**src/rtl/intr_edge_pending.sv**
```systemverilog
// Slow-domain interrupt front end: rising-edge capture into pending bits,
// enable-masked aggregate irq, one-at-a-time claim/complete, lost-edge count.
module intr_edge_pending #(
    parameter int INTR_WIDTH = 8,
    parameter int ID_WIDTH   = 3,
    parameter int OVF_WIDTH  = 8
) (
    input  logic                  clk,
    input  logic                  resetn,
    input  logic [INTR_WIDTH-1:0] intr_in,
    input  logic [INTR_WIDTH-1:0] intr_en,
    output logic                  irq,
    output logic [INTR_WIDTH-1:0] pending,
    input  logic                  claim_req,
    output logic                  claim_ack,
    output logic [ID_WIDTH-1:0]   claim_id,
    output logic                  claim_none,
    input  logic                  complete_req,
    input  logic [ID_WIDTH-1:0]   complete_id,
    output logic                  complete_err,
    output logic [OVF_WIDTH-1:0]  ovf_cnt
);

    typedef enum logic {
        S_IDLE,
        S_BUSY
    } state_t;

    state_t                r_state;
    logic [INTR_WIDTH-1:0] r_prev;
    logic [INTR_WIDTH-1:0] r_pending;
    logic [ID_WIDTH-1:0]   r_svc_id;

    logic [INTR_WIDTH-1:0] w_edge;
    logic [INTR_WIDTH-1:0] w_elig;
    logic [INTR_WIDTH-1:0] w_clr;
    logic [INTR_WIDTH-1:0] w_lost;
    logic [ID_WIDTH-1:0]   w_id;
    logic                  w_found;
    logic                  w_grant;
    logic                  w_cmp_ok;
    logic [OVF_WIDTH-1:0]  w_ovf_nxt;

    assign w_edge   = intr_in & ~r_prev;
    assign w_elig   = r_pending & intr_en;
    assign w_found  = |w_elig;
    assign w_grant  = claim_req && (r_state == S_IDLE) && w_found;
    assign w_cmp_ok = complete_req && (r_state == S_BUSY)
                      && (complete_id == r_svc_id);
    assign pending  = r_pending;

    // Scan downward so the lowest eligible index is the one left standing.
    always_comb begin
        w_id = '0;
        for (int i = INTR_WIDTH - 1; i >= 0; i--) begin
            if (w_elig[i]) w_id = ID_WIDTH'(i);
        end
    end

    always_comb begin
        w_clr = '0;
        if (w_grant) w_clr[w_id] = 1'b1;
    end

    // A bit being claimed this cycle absorbs its new edge instead of losing it.
    assign w_lost = w_edge & r_pending & ~w_clr;

    always_comb begin
        w_ovf_nxt = ovf_cnt;
        for (int i = 0; i < INTR_WIDTH; i++) begin
            if (w_lost[i] && (w_ovf_nxt != '1))
                w_ovf_nxt = w_ovf_nxt + OVF_WIDTH'(1);
        end
    end

    always_ff @(posedge clk or negedge resetn) begin
        if (!resetn) begin
            r_state      <= S_IDLE;
            r_prev       <= '0;
            r_pending    <= '0;
            r_svc_id     <= '0;
            irq          <= 1'b0;
            claim_ack    <= 1'b0;
            claim_id     <= '0;
            claim_none   <= 1'b0;
            complete_err <= 1'b0;
            ovf_cnt      <= '0;
        end else begin
            r_prev     <= intr_in;
            r_pending  <= (r_pending & ~w_clr) | w_edge;
            ovf_cnt    <= w_ovf_nxt;
            claim_ack  <= claim_req;
            claim_none <= claim_req && !w_grant;
            claim_id   <= w_grant ? w_id : '0;
            irq        <= (r_state == S_IDLE) && !w_grant && w_found;
            if (complete_req && !w_cmp_ok) complete_err <= 1'b1;
            if (r_state == S_IDLE) begin
                if (w_grant) begin
                    r_state  <= S_BUSY;
                    r_svc_id <= w_id;
                end
            end else begin
                if (w_cmp_ok) r_state <= S_IDLE;
            end
        end
    end

endmodule

```
**config.mk**
```make
export PLATFORM = ihp-sg13g2
export DESIGN_NAME = intr_edge_pending
export DESIGN_NICKNAME = d
export VERILOG_FILES = /design/src/rtl/intr_edge_pending.sv
export SDC_FILE = /design/constraint.sdc
export NUM_CORES = 1
export LEC_CHECK = 0
export ABC_CLOCK_PERIOD_IN_PS = 4750
export BUFFER_PORTS_ARGS = -buffer_cell sg13g2_buf_4
export CORE_ASPECT_RATIO = 2
export CORE_MARGIN = 17
export CORE_UTILIZATION = 61
export CTS_CLUSTER_SIZE = 6
export DETAILED_ROUTE_END_ITERATION = 6
export PLACE_DENSITY = 0.83
export SLEW_MARGIN = 40
export SYNTH_ARGS = -nofsm -noshare
export SYNTH_HDL_FRONTEND = slang
export SYNTH_SLANG_ARGS = --single-unit
```
**constraint.sdc**
```tcl
create_clock -name clk -period 4.75 [get_ports clk]
set_clock_uncertainty 0.2 [all_clocks]
set_input_delay 0 -clock clk [delete_from_list [all_inputs] [get_ports clk]]
set_output_delay 0 -clock clk [all_outputs]
set_load 0.01 [all_outputs]
```
==> flow_summary.json <==
{
  "status": "complete, no violations",
  "final_core_util_pct": 74.1,
  "clock_latency_ns": 0.17,
  "busiest_layer": "Metal2",
  "hp-class": "input pin to register",
  "wl_per_cell_um": 26.9,
  "final_nets": 584,
  "tns_ns": 0,
  "min-delay-start": "complete_id[0]",
  "critPathKind": "input pin to register",
  "setup_viol": 0,
  "h-tree-depth": 3,
  "pre_cts_ws_ns": 0.131,
  "holdWs_ns": 0.0514,
  "pin_count": 46,
  "relSlewSlack_pct": 87.3,
  "drive_gt1_share_pct": 12.2,
  "fin_crit_ns": 4.36,
  "drtIter0Drc": 504,
  "pwr_density_cell_nw_per_um2": 208,
  "leakagePower_nw": 202,
  "fin_ws_ns": 0.389,
  "synth.avg_cell_area_sq_um": 12.9,
  "dpl.hpwl_mm": 12.2,
  "r2r_cells": 23,
  "slew_viol_final": 0,
  "final_common_cell": "nand2_1",
  "ys_ff_latch": 35,
  "arrival_ns": 4.21,
  "maxCapViolCount": 0,
  "cts_buffer_depth": 2,
  "port_buffers": 45,
  "cts_root_buf": "buf_8",
  "cts_tree": "done",
  "synth_area_sq_um": 6290,
  "critPathMaxFanout": 8,
  "numCtsBuffers": 9,
  "vias_per_cell": 7.26,
  "grt_overflow_total": 0,
  "timing.rr.start": "r_state",
  "regToRegEndpoint": "ovf_cnt[0]",
  "die_width_um": 106,
  "final_hold_viol_count": 0,
  "dr.pass1.iters": 5,
  "synth_cell_types": 36,
  "via_count": 4094,
  "fanout_violations": 0,
  "grt_pass1_vias": 3642,
  "antenna_found_initial": 0,
  "min_to": "complete_err",
  "hold_depth": 5,
  "syn_to_final_growth_pct": 17.1,
  "grt_pass1_wl_mm": 23.6,
  "drc": 0,
  "drt-total-wl_mm": 15.2,
  "dieArea_sq_um": 18800,
  "worstSetupStartpointType": "input pin",
  "grt_use_metal4_pct": 2.25,
  "grt_use_total_pct": 11.4,
  "cts_sinks": 35,
  "yosys_warnings": 1,
  "final_cell_mix": "nand2_1 (56), buf_4 (45), a21oi_1 (35), dfrbpq_1 (35), buf_1 (34)",
  "ff2ff_setup_slack_ns": 0.40,
  "use_metal2_pct": 34.2,
  "ctsResizeCount": 0,
  "timing_worst_slew_pin_value_ns": 0.318,
  "period_share_pct": 91.8,
  "netlist_instances": 487,
  "clk_pin_slew_ns": 0.03,
  "rsz0062_at_grt": "no",
  "metal3_usage_pct": 11.8,
  "coreArea_sq_um": 9940,
  "synth_nets": 510,
  "ir_worst_vdd_mv": 4.22,
  "place_congestion": 0.463,
  "antenna_left": 0,
  "ys_seq_area_share_pct": 27.3,
  "max_freq_ghz": 0.229,
  "tap_cells": 0,
  "end_kind": "register",
  "critPathRequiredTime_ns": 4.60,
  "grt_max_degree": 9,
  "start_util_pct": 63.3,
  "rows": 37,
  "die_y_um": 178,
  "antenna_cells": 0
}
[per-stage QoR]
step	std cells	area [sq um]	power [mW]
floorplan	487	6290	1.08
global placement	522	6770	1.24
detailed placement	522	6770	1.26
CTS	552	7270	1.50
global route	564	7360	1.63
finish	564	7360	1.53
[cells by family after synthesis]
| kind of cell | after synthesis | share of synthesized area, % |
|---|---|---|
| compound gates | 127 | 22.3 |
| xor+xnor | 13 | 3.00 |
| buf+inv | 46 | 6.61 |
| flops | 35 | 27.3 |
| simple gates | 258 | 38.4 |
| mux | 8 | 2.34 |
[worst max-delay path: stages]
cell and delay [ns]:
dlygate4sd3_1 0.36, buf_4 0.10, nand3b_1 0.19, and3_1 0.21, a221oi_1 0.19, buf_2 0.14, nand4_1 0.20, a21oi_1 0.19
a21o_1 0.16, buf_1 0.16, a21oi_2 0.09, o21ai_1 0.21, a221oi_1 0.21, a221oi_1 0.23, o21ai_1 0.19, a221oi_1 0.19
buf_1 0.16, nand3_1 0.12, buf_2 0.13, a221oi_1 0.17, and2_1 0.13, nand4_1 0.18, buf_1 0.14, nor2b_1 0.09
xnor2_1 0.09
[sequential cells by signal (all words and copies together) (netlist names)]
name,count
irq,1
r_svc_id,3
r_state,1
claim_none,1
r_prev,8
pending,8
complete_err,1
claim_ack,1
claim_id,3
ovf_cnt,8
[synth_stat cells]
master | instances | share of area, %
a21o_1 | 23 | 4.6
a21o_2 | 1 | 0.23
a21oi_1 | 35 | 5.1
a21oi_2 | 3 | 0.69
a221oi_1 | 23 | 5.3
a22oi_1 | 12 | 2.1
and2_1 | 33 | 4.8
and3_1 | 16 | 3.2
and4_1 | 4 | 0.92
buf_1 | 21 | 2.4
buf_2 | 5 | 0.72
buf_4 | 6 | 1.4
buf_8 | 3 | 1.1
dfrbpq_1 | 35 | 27
inv_1 | 11 | 0.95
mux2_1 | 7 | 2.0
mux2_2 | 1 | 0.32
nand2_1 | 56 | 6.5
nand2_2 | 1 | 0.17
nand2b_1 | 13 | 1.9
nand3_1 | 22 | 3.2
nand3b_1 | 9 | 1.8
nand4_1 | 20 | 3.5
nor2_1 | 29 | 3.3
nor2b_1 | 14 | 2.0
nor2b_2 | 1 | 0.20
nor3_1 | 14 | 2.0
nor3_2 | 4 | 1.0
nor4_1 | 3 | 0.52
nor4_2 | 1 | 0.35
o21ai_1 | 30 | 4.3
or2_1 | 11 | 1.6
or3_1 | 5 | 1.0
or4_1 | 2 | 0.46
xnor2_1 | 7 | 1.6
xor2_1 | 6 | 1.4
[per-layer routing]
layer,share of wire [%],wire [um]
Metal2,53,8010
Metal3,30,4620
Metal4,16,2490
Metal5,0.20,31
[report_power, final]
group	switching [mW]	total, mW	internal (mW)
sequential	0.0447	0.523	0.478
combinational	0.462	0.778	0.317
clock	0.0885	0.231	0.142
total	0.595	1.53	0.937
[worst max path at each step]
stage / startpoint / slack (ns) / depth (start not counted) / endpoint
floorplan: ovf_cnt[7] / 0.93 / 25 / ovf_cnt[4]
global placement: ovf_cnt[3] / 0.27 / 21 / ovf_cnt[0]
detailed placement: ovf_cnt[3] / 0.13 / 21 / ovf_cnt[0]
CTS: ovf_cnt[3] / 0.11 / 21 / ovf_cnt[0]
global route: ovf_cnt[3] / 0.005 / 23 / ovf_cnt[0]
finish: claim_req / 0.39 / 25 / ovf_cnt[0]
[what timing repair did]
item | CTS | global route
endpoints found under the setup margin | 0 | 8
hold buffers | 16 | 0
setup buffers | 0 | 12
endpoints found under the hold margin | 27 | 0
[final cells by class]
class / count / area, sq um
sequential: 35 / 1710
inverter: 11 / 59.9
fill: 495 / 2580
timing repair buffer: 98 / 1190
clock inverter: 5 / 27.2
multi-input combinational: 406 / 4160
clock buffer: 9 / 212
No activity file was read; power rests on OpenSTA's default activity.
